**config.mk**
```make
export PLATFORM = asap7
export DESIGN_NAME = prod_accumulator
export DESIGN_NICKNAME = d
export VERILOG_FILES = /design/src/rtl/mult_pkg.sv /design/src/rtl/sat_add.sv /design/src/rtl/prod_accumulator.sv
export SDC_FILE = /design/constraint.sdc
export NUM_CORES = 1
export LEC_CHECK = 0
export ABC_AREA = 1
export ABC_CLOCK_PERIOD_IN_PS = 385
export BUFFER_PORTS_ARGS = -buffer_cell BUFx4_ASAP7_75t_R
export CAP_MARGIN = 40
export CORE_MARGIN = 1
export CORE_UTILIZATION = 55
export CORNER = BC
export CTS_CLUSTER_DIAMETER = 15
export DETAILED_ROUTE_END_ITERATION = 8
export GPL_TIMING_DRIVEN = 0
export PLACE_DENSITY = 0.77
export RECOVER_POWER = 50
export SLEW_MARGIN = 20
export SYNTH_ARGS = -nofsm -noshare
export SYNTH_HDL_FRONTEND = slang
export SYNTH_HIERARCHICAL = 1
export SYNTH_MINIMUM_KEEP_SIZE = 0
export SYNTH_SLANG_ARGS = --single-unit
```
**constraint.sdc**
```tcl
# times in ps, capacitances in fF
create_clock -name clk -period 385 [get_ports clk]
set_input_delay 77 -clock clk [delete_from_list [all_inputs] [get_ports clk]]
set_output_delay 77 -clock clk [all_outputs]
set_load 5 [all_outputs]
```
**src/rtl/mult_pkg.sv**
```systemverilog
// Shared constants and types for the multiplier / product-accumulation datapath.
//   WIDTH  : multiplier operand width
//   PROD_W : multiplier product width (2*WIDTH+1)
//   ACC_W  : accumulator / result width (>= PROD_W)
//   CNT_W  : term-count width
//   acc_state_t : accumulator control states
package mult_pkg;

  localparam int unsigned WIDTH  = 8;
  localparam int unsigned PROD_W = 2 * WIDTH + 1;
  localparam int unsigned ACC_W  = 24;
  localparam int unsigned CNT_W  = 8;

  typedef enum logic [1:0] {
    IDLE,
    ACCUM,
    HOLD
  } acc_state_t;

endpackage

```
**src/rtl/sat_add.sv**
```systemverilog
// Combinational W-bit unsigned saturating adder.
//   i_a, i_b : addends
//   sum      : a+b, or all ones when the true sum does not fit in W bits
//   sat      : carry-out of the W-bit addition (result clamped)
module sat_add #(
  parameter int unsigned W = mult_pkg::ACC_W
) (
  input  logic [W-1:0] i_a,
  input  logic [W-1:0] i_b,
  output logic [W-1:0] sum,
  output logic         sat
);

  logic [W:0] w_full;

  assign w_full = {1'b0, i_a} + {1'b0, i_b};
  assign sat    = w_full[W];
  assign sum    = w_full[W] ? '1 : w_full[W-1:0];

endmodule

```
**src/rtl/prod_accumulator.sv**
```systemverilog
// Accumulates a programmable number of unsigned multiplier products into one
// saturating dot-product result, delivered through a one-entry output buffer.
//   clk, rst            : clock, asynchronous active-high reset
//   clr                 : synchronous abort of partial sum and pending result
//   prod_in/valid/ready : product input handshake
//   len                 : terms per block, sampled on a block's first term (0 = 2^CNT_W)
//   acc_out/valid/ready : result output handshake
//   ovf                 : result saturated (qualified by acc_valid)
//   busy                : block partially accumulated
module prod_accumulator #(
  parameter  int unsigned WIDTH  = mult_pkg::WIDTH,
  parameter  int unsigned ACC_W  = mult_pkg::ACC_W,
  parameter  int unsigned CNT_W  = mult_pkg::CNT_W,
  localparam int unsigned PROD_W = 2 * WIDTH + 1
) (
  input  logic              clk,
  input  logic              rst,
  input  logic              clr,
  input  logic [PROD_W-1:0] prod_in,
  input  logic              prod_valid,
  output logic              prod_ready,
  input  logic [CNT_W-1:0]  len,
  output logic [ACC_W-1:0]  acc_out,
  output logic              acc_valid,
  input  logic              acc_ready,
  output logic              ovf,
  output logic              busy
);

  import mult_pkg::*;

  acc_state_t       r_state, w_state_d;
  logic [ACC_W-1:0] r_sum, w_sum_d;
  logic [CNT_W-1:0] r_rem, w_rem_d;
  logic             r_ovf, w_ovf_d;

  logic             w_term;
  logic [ACC_W-1:0] w_prod_ext;
  logic [ACC_W-1:0] w_add_sum;
  logic             w_add_sat;

  // Combinational from acc_ready on purpose: lets a pending result drain and
  // the next block's first term enter in the same cycle.
  assign prod_ready = !rst && ((r_state != HOLD) || acc_ready);
  assign w_term     = prod_valid && prod_ready;
  assign w_prod_ext = ACC_W'(prod_in);

  sat_add #(
    .W(ACC_W)
  ) u_sat_add (
    .i_a (r_sum),
    .i_b (w_prod_ext),
    .sum (w_add_sum),
    .sat (w_add_sat)
  );

  always_comb begin
    w_state_d = r_state;
    w_sum_d   = r_sum;
    w_rem_d   = r_rem;
    w_ovf_d   = r_ovf;

    if (clr) begin
      w_state_d = IDLE;
      w_sum_d   = '0;
      w_rem_d   = '0;
      w_ovf_d   = 1'b0;
    end else begin
      unique case (r_state)
        IDLE, HOLD: begin
          // HOLD only reopens once its result is taken.
          if (r_state == HOLD && acc_ready) begin
            w_state_d = IDLE;
          end
          if (w_term) begin
            w_sum_d   = w_prod_ext;
            // len=0 wraps to all ones, giving 2^CNT_W terms.
            w_rem_d   = len - CNT_W'(1);
            w_ovf_d   = 1'b0;
            w_state_d = (len == CNT_W'(1)) ? HOLD : ACCUM;
          end
        end
        ACCUM: begin
          if (w_term) begin
            w_sum_d = w_add_sum;
            w_ovf_d = r_ovf || w_add_sat;
            w_rem_d = r_rem - CNT_W'(1);
            if (r_rem == CNT_W'(1)) begin
              w_state_d = HOLD;
            end
          end
        end
        default: w_state_d = IDLE;
      endcase
    end
  end

  always_ff @(posedge clk or posedge rst) begin
    if (rst) begin
      r_state <= IDLE;
      r_sum   <= '0;
      r_rem   <= '0;
      r_ovf   <= 1'b0;
    end else begin
      r_state <= w_state_d;
      r_sum   <= w_sum_d;
      r_rem   <= w_rem_d;
      r_ovf   <= w_ovf_d;
    end
  end

  assign acc_out   = r_sum;
  assign acc_valid = (r_state == HOLD);
  assign ovf       = r_ovf;
  assign busy      = (r_state == ACCUM);

endmodule

```
==> impl_metrics.yaml, run 1 <==
run_status:
  run_status: "completed"
hold_path:
  worst_hold_path_type: "reg -> reg"
  hold_path.startpoint: "acc_out[0]$_DFFE_PP0P_"
die:
  initial_cell_density_of_the_core: 0.569
  core-area_sq_um: 120
  num_io_pins: 58
  dieWidth_um: 13.1
  fp.dieArea_sq_um: 172
  die-height_um: 13.1
  num_rows: 40
clock_network:
  cts_inserted_buffers: 5
  cts_setup_buffers: 0
  post_cts_resize_count: 0
  clock_sink_count: 35
  cts.reportedPaths.clkPinSlew_ps: 18
  tritoncts: "done"
  cts-root-buf: "BUFx4"
  cts_hold_buf: 0
  cts_htree_levels: 2
  clkLatencyLatePin_ps: 44
  clockBufferDepth: 2
synthesis:
  synth.largest_area_cell: "DFFASRHQNx1"
  ys_top_cells_by_area: "DFFASRHQNx1 20%, OAI21x1 10%, NAND2x1 9.5%"
  synth.cells.most_frequent: "82 x INVx1, 74 x NAND2x1, 61 x OAI21x1, 55 x AOI21x1, 50 x NOR2x1"
  yosysWarnings: 33
  syn_inst: 581
  ys_seq_area_frac: 0.195
  area_of_the_mapped_netlist_sq_um: 68.0
  netlist-cell-type-count: 29
  postSynthAreaPerCell_sq_um: 0.117
  synth_seq_cells: 35
  post-synth-top-count-cell: "INVx1"
  top_cell_type_s_share_of_synthesized_area: 0.195
  dominantRegCellSynth: "DFFASRHQNx1"
  synth-async-reset-ratio: 1.00
worst_setup_path:
  worst_ep_required_time_ps: 415
  worst_path_arrival_time_ps: 344
  reg2reg_from: "acc_out[1]$_DFFE_PP0P_"
  timing.reg2reg.setup_slack_ps: 71
  type_of_origin_of_the_critical_path: "register"
  setup.worst_path.end_class: "register"
  critical_path.max_fanout: 10
  cp-startpoint: "acc_out[1]$_DFFE_PP0P_"
  worst-setup-path-type: "reg -> reg"
cells_and_area:
  final_layout_size_suffix_gt1_frac: 0.288
  flow.area_growth_from_synthesis_pct: 16.6
  final_nets: 727
  antenna_cells: 0
sta:
  hold_viol_final: 0
  fin_tns_setup_ps: 0
  rsz0062_at_grt: "false"
  report.final.setup_viol: 0
  layout_setup_ws_ps: 70.8
  shortest_clock_period_the_worst_path_allows_after_layout_ps: 314
  worst_margin_slew_ps: 61.1
  worst_clock_skew_ps: 2.49
  achievable-frequency_mhz: 3180
  fin_crit_sh: 0.816
  maxSlewViolCount: 0
  slew_headroom: 0.809
routing:
  drtIter0Drc: 23
  detail_route.wirelength.m2_um: 501
  routedWlPerCell_um: 1.80
  drc: 0
  m4_length_um: 106
  dr.pass1.iters: 3
  drtAntennaViolNets: 0
  m3_length_um: 746
  postRouteWirelength_um: 1400
  route.vias.total: 5080
  vias_per_cell: 6.54
power:
  p_comb_frac: 0.562
  power.net_switching_mw: 0.215
  internal-power_mw: 0.255
  p_per_area_nw_per_um2: 5930
  clock_power_share: 0.227
  power_switching_share: 0.458
  part_of_the_total_power_dissipated_in_sequential_elements: 0.211
  power_leakage_nw: 49.5
  vdd_ir_drop_max_v: 0.00263
placed_design:
  preCtsSetupSlack_ps: 46.0
  io_buffers: 57
  place_congestion: 0.612
  hpwl_um: 1190
run:
  maxCapViolCount: 0
global_routing:
  globalRouteOverflowTotal: 0
  number_of_global_route_vias_before_repair: 4977
  global_route_usage_over_all_layers: 0.102
  grt_start_max_net_pins: 17
  grt_first_pass_wirelength_um: 2310
-- kinds of logic (layout without fill, tap and decap cells) --
group / Yosys count / count (layout) / synth area share
DFF: 35 / 35 / 0.195
and+or+nand+nor: 234 / 234 / 0.334
buffers and inverters: 102 / 169 / 0.0793
adders and majority gates: 2 / 2 / 0.00493
AOI/OAI and AO/OA: 158 / 158 / 0.272
other: 2 / 51 / 0.00129
xor gates and xnor gates: 48 / 48 / 0.113
-- flip-flops by register name (all words and copies together) (netlist names) --
register / count
acc_out: 24
ovf: 1
r_rem: 8
r_state: 2
-- cell usage in the layout, fill, tap and decap left out, drive strengths merged --
master     count
OA21           4
OAI22         20
NAND3          5
MAJ            1
XNOR2         15
OR4            2
INV           89
OR2           11
XOR2          33
DFFASRHQN     35
AOI21         55
OAI21         61
AND2          30
AO21          17
FA             1
NAND2         92
AND3          34
BUF           80
NOR3           8
AOI22          1
TIEHI         35
NOR2          52
TIELO         16
-- power groups by stage --
stage	Clock, mW	Combinational (mW)	Sequential, mW
global route	0.113	0.275	0.0997
detailed placement	0	0.265	0.102
floorplan	0	0.219	0.101
finish	0.107	0.264	0.0994
CTS	0.109	0.266	0.0995
global placement	0	0.262	0.102
-- routing by layer --
metal / GRT usage / up-vias / share of wire
M7: 0 / - / 0
M6: 0 / 0 / 0
M5: 0.0263 / 0 / 0.030
M4: 0.0280 / 45 / 0.076
M3: 0.226 / 232 / 0.53
M2: 0.210 / 2758 / 0.36
M1: - / 2045 / -
-- critical path, stage by stage (launching register included) --
cell,delay (ps)
DFFASRHQNx1,47
INVx1,20
INVx1,17
FAx1,26
INVx1,22
OAI21x1,24
AOI21x1,14
OAI21x1,18
AOI21x1,25
BUFx6f,28
NAND2x2,11
AND3x1,20
AOI21x1,9
OAI22x1,11
-- final timing paths --
check                                         end  cells past startpoint
min in group asynchronous  r_state[1]$_DFFE_PP0P_                      2
hold / removal             acc_out[0]$_DFFE_PP0P_                      1
setup / recovery           acc_out[5]$_DFFE_PP0P_                     13
hold reg to reg            acc_out[0]$_DFFE_PP0P_                      1
max in group asynchronous  acc_out[9]$_DFFE_PP0P_                      3
setup reg to reg           acc_out[5]$_DFFE_PP0P_                     13
-- final cells by class --
type                            instances  area [sq um]
Multi-Input combinational cell        442          49.3
Fill cell                             680          40.2
Sequential cell                        35          13.3
Timing Repair Buffer                   59          5.96
Inverter                               87          3.86
Tap cell                               80          2.33
Tie cell                               51          2.23
Buffer                                 15          1.49
Clock buffer                            6         0.744
Clock inverter                          2         0.175
-- per-stage QoR --
stage / instance area (sq um) / power (mW) / hold WS (ps) / cells / util
floorplan: 70.2 / 0.321 / 37.9 / 630 / -
global placement: 78.3 / 0.363 / 38.7 / 767 / 0.655
detailed placement: 78.7 / 0.367 / 38.8 / 769 / 0.658
CTS: 79.6 / 0.475 / 39.1 / 777 / 0.666
global route: 79.3 / 0.488 / 39.8 / 777 / 0.664
finish: 79.3 / 0.470 / 39.0 / 777 / 0.664
No activity file was read; power rests on OpenSTA's default activity.
==> run 2, diff against run 1 <==
--- a/config.mk
+++ b/config.mk
@@ -6,7 +6,7 @@
 export NUM_CORES = 1
 export LEC_CHECK = 0
 export ABC_AREA = 1
-export ABC_CLOCK_PERIOD_IN_PS = 385
+export ABC_CLOCK_PERIOD_IN_PS = 299
 export BUFFER_PORTS_ARGS = -buffer_cell BUFx4_ASAP7_75t_R
 export CAP_MARGIN = 40
 export CORE_MARGIN = 1
==> constraint.sdc (replaced) <==
# times in ps, capacitances in fF
create_clock -name clk -period 299 [get_ports clk]
set_input_delay 59.8 -clock clk [delete_from_list [all_inputs] [get_ports clk]]
set_output_delay 59.8 -clock clk [all_outputs]
set_load 5 [all_outputs]
==> impl_metrics.yaml, run 2 (synthesis gave the netlist of run 1 again) <==
run_status:
  run_status: "completed"
die:
  initial_cell_density_of_the_core: 0.569
  num_io_pins: 58
  dieWidth_um: 13.1
  die-height_um: 13.1
  core-area_sq_um: 120
  fp.dieArea_sq_um: 172
  num_rows: 40
clock_network:
  tritoncts: "done"
  clockBufferDepth: 2
  cts.reportedPaths.clkPinSlew_ps: 19
  cts_htree_levels: 2
  cts_inserted_buffers: 5
  clock_sink_count: 35
  cts_hold_buf: 0
  cts-root-buf: "BUFx4"
  clkLatencyLatePin_ps: 44
global_routing:
  global_route.usage.m3: 0.229
  grt_start_max_net_pins: 15
  grt_first_pass_wirelength_um: 2320
  grt-busiest-layer: "M3"
  global_route_m2_utilization: 0.209
  grtUsagem4: 0.0249
  number_of_global_route_vias_before_repair: 5003
  globalRouteOverflowTotal: 0
  global_route_usage_over_all_layers: 0.101
worst_setup_path:
  worst-setup-path-type: "reg -> reg"
  type_of_origin_of_the_critical_path: "register"
  cp-startpoint: "acc_out[1]$_DFFE_PP0P_"
  critical_path.endpoint: "acc_out[14]$_DFFE_PP0P_"
  reg2reg_from: "acc_out[1]$_DFFE_PP0P_"
  worst_path_arrival_time_ps: 321
  critical_path.reg2reg.endpoint: "acc_out[14]$_DFFE_PP0P_"
  critical_path.max_fanout: 6
  setup.worst_path.end_class: "register"
  worstRegToRegCells: 14
  timing.reg2reg.setup_slack_ps: 7
  worst_ep_required_time_ps: 328
cells_and_area:
  flow.area_growth_from_synthesis_pct: 18.9
  layout.cells.non_filler: 792
  final_nets: 742
  multiInputGateArea_sq_um: 49.3
  antenna_cells: 0
  largest_register_ffs: 24
  number_of_fill_cells_in_the_layout: 743
  final_layout_size_suffix_gt1_frac: 0.312
  leading_cell_type_in_the_layout_fill_and_taps_excluded: "INVx1"
  layout.cells.most_common_list: "77 x INVx1, 74 x NAND2x1, 62 x BUFx4"
  sequential_cell_area_sq_um: 13.3
routing:
  dr.pass1.iters: 3
  vias_per_cell: 6.41
  drc: 0
  route.vias.total: 5075
  routedWlPerCell_um: 1.79
  drtIter0Drc: 23
  drtAntennaViolNets: 0
  postRouteWirelength_um: 1410
placed_design:
  io_buffers: 57
  place_congestion: 0.625
  dpl.cell_count: 769
  preCtsSetupSlack_ps: -23.4
  hpwl_um: 1190
power:
  power_leakage_nw: 52.0
  p_comb_frac: 0.563
  clock_power_share: 0.229
  power_switching_share: 0.459
  p_per_area_nw_per_um2: 7590
  finalPower_mw: 0.614
  internal-power_mw: 0.332
  power.net_switching_mw: 0.282
  part_of_the_total_power_dissipated_in_sequential_elements: 0.209
  vdd_ir_drop_max_v: 0.00307
sta:
  report.final.setup_viol: 0
  finalHoldWorstSlack_ps: 33.9
  hold_viol_final: 0
  shortest_clock_period_the_worst_path_allows_after_layout_ps: 292
  maxSlewViolCount: 0
  achievable-frequency_mhz: 3420
  fin_crit_sh: 0.977
  worst_margin_slew_ps: 63.5
  worst_clock_skew_ps: 3.90
  slew_headroom: 0.802
  layout_setup_ws_ps: 6.82
run:
  maxCapViolCount: 0
hold_path:
  worst_hold_path_type: "in -> async"
run 2: cell types whose count changed in the layout (fill, tap and decap cells not counted), sizes merged:
| cell | change |
|---|---|
| BUF | +15 |
run 2: repair_timing:
action / CTS / global route
endpoints found under the setup margin: 14 / 14
pin swaps: 1 / 3
resized for setup: 2 / 4
cloned: 1 / 0
endpoints found under the hold margin: 0 / 0
setup buffers: 2 / 12
run 2: final cells by class:
type	instances	area share
Tap cell	80	0.0288
Tie cell	51	0.0276
Multi-Input combinational cell	442	0.609
Inverter	87	0.0488
Clock inverter	2	0.00216
Buffer	15	0.0187
Sequential cell	35	0.164
Timing Repair Buffer	74	0.0917
Clock buffer	6	0.00919
run 2: worst max-delay path: stages (launching register included):
cell	delay, ps
DFFASRHQNx1	50
INVx2	14
INVx1	14
FAx1	23
INVx1	16
OAI21x1	16
AOI21x1	14
OAI21x1	17
AOI21x1	23
BUFx3	21
BUFx6f	16
NAND2x2	10
AND3x1	20
AOI21x1	9
OAI22x1	10
run 2: worst min-delay path by stage:
stage | end | slack [ps] | depth (start not counted) | from
after floorplan | acc_out[10]$_DFFE_PP0P_ | 38 | 1 | acc_out[10]$_DFFE_PP0P_
after global placement | acc_out[9]$_DFFE_PP0P_ | 39 | 1 | acc_out[9]$_DFFE_PP0P_
after detailed placement | acc_out[11]$_DFFE_PP0P_ | 39 | 1 | acc_out[11]$_DFFE_PP0P_
after CTS | acc_out[15]$_DFFE_PP0P_ | 33 | 3 | prod_in[15]
after global routing | r_state[1]$_DFFE_PP0P_ | 33 | 2 | rst
final | r_state[1]$_DFFE_PP0P_ | 34 | 2 | rst
run 2: routing by layer:
metal	share of wire	routed length [um]
M2	0.35	500
M3	0.55	771
M4	0.072	102
M5	0.027	38
M6	0	0
M7	0	0
run 2: power groups by stage:
stage               Sequential, mW  Combinational [mW]  Clock (mW)
floorplan                    0.131               0.283           0
global placement             0.131               0.337           0
detailed placement           0.131               0.341           0
CTS                          0.128               0.343       0.142
global route                 0.129               0.360       0.146
finish                       0.128               0.345       0.140
run 2: metrics by stage:
stage,cell area [sq um],utilization,setup TNS [ps]
3_5_place_dp,78.7,0.658,-360
6_report,80.9,0.677,0
3_3_place_gp,78.3,0.655,-344
2_1_floorplan,70.2,-,0
4_1_cts,79.9,0.668,0
5_1_grt,80.9,0.677,-3.78
==> run 3, diff against run 2 <==
--- a/config.mk
+++ b/config.mk
@@ -10,12 +10,13 @@
 export BUFFER_PORTS_ARGS = -buffer_cell BUFx4_ASAP7_75t_R
 export CAP_MARGIN = 40
 export CORE_MARGIN = 1
-export CORE_UTILIZATION = 55
+export CORE_UTILIZATION = 54
 export CORNER = BC
+export CTS_BUF_LIST = BUFx8_ASAP7_75t_R
 export CTS_CLUSTER_DIAMETER = 15
 export DETAILED_ROUTE_END_ITERATION = 8
 export GPL_TIMING_DRIVEN = 0
-export PLACE_DENSITY = 0.77
+export PLACE_DENSITY = 0.76
 export RECOVER_POWER = 50
 export SLEW_MARGIN = 20
 export SYNTH_ARGS = -nofsm -noshare
==> impl_metrics.yaml, run 3 (synthesis gave the netlist of run 1 again) <==
clock_network:
  cts_htree_levels: 2
  tritoncts: "done"
  clockBufferDepth: 2
  clock_sink_count: 35
  cts_inserted_buffers: 5
  clkLatencyLatePin_ps: 37
  cts.reportedPaths.clkPinSlew_ps: 12
  cts_hold_buf: 0
  cts-root-buf: "BUFx8"
sta:
  report.final.setup_viol: 0
  fin_crit_sh: 0.969
  layout_setup_ws_ps: 9.26
  worst_clock_skew_ps: 1.83
  maxSlewViolCount: 0
  worst_margin_slew_ps: 79.0
  hold_viol_final: 0
  shortest_clock_period_the_worst_path_allows_after_layout_ps: 290
  achievable-frequency_mhz: 3450
  slew_headroom: 0.753
  finalHoldWorstSlack_ps: 39.3
cells_and_area:
  final_util: 0.650
  sequential_cell_area_sq_um: 13.3
  layout.cell_area.non_filler_sq_um: 80.4
  layout.cells.most_common_list: "80 x INVx1, 74 x NAND2x1, 61 x OAI21x1"
  antenna_cells: 0
  largest_register_ffs: 24
  flow.area_growth_from_synthesis_pct: 18.2
  final_layout_size_suffix_gt1_frac: 0.300
  multiInputGateArea_sq_um: 49.3
  number_of_fill_cells_in_the_layout: 694
  final_nets: 735
  layout.cells.non_filler: 786
  leading_cell_type_in_the_layout_fill_and_taps_excluded: "INVx1"
routing:
  m4_length_um: 108
  dr.pass1.iters: 2
  drtIter0Drc: 46
  vias_per_cell: 6.61
  postRouteWirelength_um: 1430
  detail_route.wirelength.m2_um: 497
  drtAntennaViolNets: 0
  m3_length_um: 782
  routedWlPerCell_um: 1.82
  route.vias.total: 5198
  drc: 0
worst_setup_path:
  critical_path.max_fanout: 10
  worst_ep_required_time_ps: 322
  worst-setup-path-type: "reg -> reg"
  setup.worst_path.end_class: "register"
  worst_path_arrival_time_ps: 313
  type_of_origin_of_the_critical_path: "register"
die:
  num_rows: 41
  dieWidth_um: 13.2
  core-area_sq_um: 124
  initial_cell_density_of_the_core: 0.550
  fp.dieArea_sq_um: 175
  num_io_pins: 58
  die-height_um: 13.2
placed_design:
  place_congestion: 0.636
  io_buffers: 57
  post_dp_cell_area_sq_um: 78.7
  hpwl_um: 1220
  dpl.cell_count: 771
  preCtsSetupSlack_ps: -26.4
global_routing:
  number_of_global_route_vias_before_repair: 4957
  global_route_usage_over_all_layers: 0.102
  globalRouteOverflowTotal: 0
  grt_first_pass_wirelength_um: 2320
  grt_start_max_net_pins: 16
power:
  power.net_switching_mw: 0.274
  power_leakage_nw: 51.0
  p_per_area_nw_per_um2: 7840
  internal-power_mw: 0.356
  power_switching_share: 0.435
  clock_power_share: 0.250
  p_comb_frac: 0.545
  vdd_ir_drop_max_v: 0.00404
  part_of_the_total_power_dissipated_in_sequential_elements: 0.205
hold_path:
  worst_hold_path_type: "reg -> reg"
run:
  maxCapViolCount: 0
run_status:
  run_status: "completed"
-- run 3: critical path, stage by stage (launching register included) --
cell	delay, ps
DFFASRHQNx1	48
INVx2	15
INVx1	14
FAx1	23
INVx1	18
OAI21x1	21
AOI21x1	15
OAI21x1	18
AOI21x1	22
BUFx6f	26
BUFx3	18
OAI21x1	5
AND3x1	18
AO21x1	12
-- run 3: power groups by stage --
stage                     sequential (mW)  combinational, mW  clock (mW)
final                               0.129              0.344       0.158
after global routing                0.130              0.357       0.168
after global placement              0.131              0.337           0
after detailed placement            0.131              0.342           0
after floorplan                     0.131              0.283           0
after CTS                           0.129              0.343       0.162
-- run 3: stage by stage --
step / setup TNS [ps] / total power, mW
floorplan: 0 / 0.413
global placement: -341 / 0.468
detailed placement: -398 / 0.473
CTS: 0 / 0.634
global route: -0.280 / 0.654
finish: 0 / 0.630
-- run 3: worst paths after layout --
kind | startpoint | end | slack [ps] | cells past startpoint
setup / recovery | acc_out[1]$_DFFE_PP0P_ | acc_out[18]$_DFFE_PP0P_ | 9 | 13
hold / removal | acc_out[10]$_DFFE_PP0P_ | acc_out[10]$_DFFE_PP0P_ | 39 | 1
setup reg to reg | acc_out[1]$_DFFE_PP0P_ | acc_out[18]$_DFFE_PP0P_ | 9 | 13
hold reg to reg | acc_out[10]$_DFFE_PP0P_ | acc_out[10]$_DFFE_PP0P_ | 39 | 1
max in group asynchronous | rst | acc_out[2]$_DFFE_PP0P_ | 189 | 3
min in group asynchronous | rst | ovf$_DFFE_PP0P_ | 45 | 2
-- run 3: layer usage --
| layer | share of wire | track usage |
|---|---|---|
| M7 | 0 | 0 |
| M6 | 0 | 0 |
| M5 | 0.029 | 0.0262 |
| M4 | 0.075 | 0.0310 |
| M3 | 0.55 | 0.231 |
| M2 | 0.35 | 0.206 |
-- run 3: cell type report --
| cell class | count | share of cell area |
|---|---|---|
| Inverter | 87 | 0.0486 |
| Buffer | 15 | 0.0189 |
| Sequential cell | 35 | 0.165 |
| Tap cell | 82 | 0.0297 |
| Clock inverter | 1 | 0.000726 |
| Timing Repair Buffer | 67 | 0.0833 |
| Clock buffer | 6 | 0.0131 |
| Tie cell | 51 | 0.0278 |
| Multi-Input combinational cell | 442 | 0.613 |
-- run 3: what timing repair did --
item | 4_1_cts | 5_1_grt
gates cloned | 1 | 0
setup buffers | 1 | 6
gates resized for setup | 2 | 1
endpoints found under the setup margin | 14 | 20
pin swaps | 1 | 2
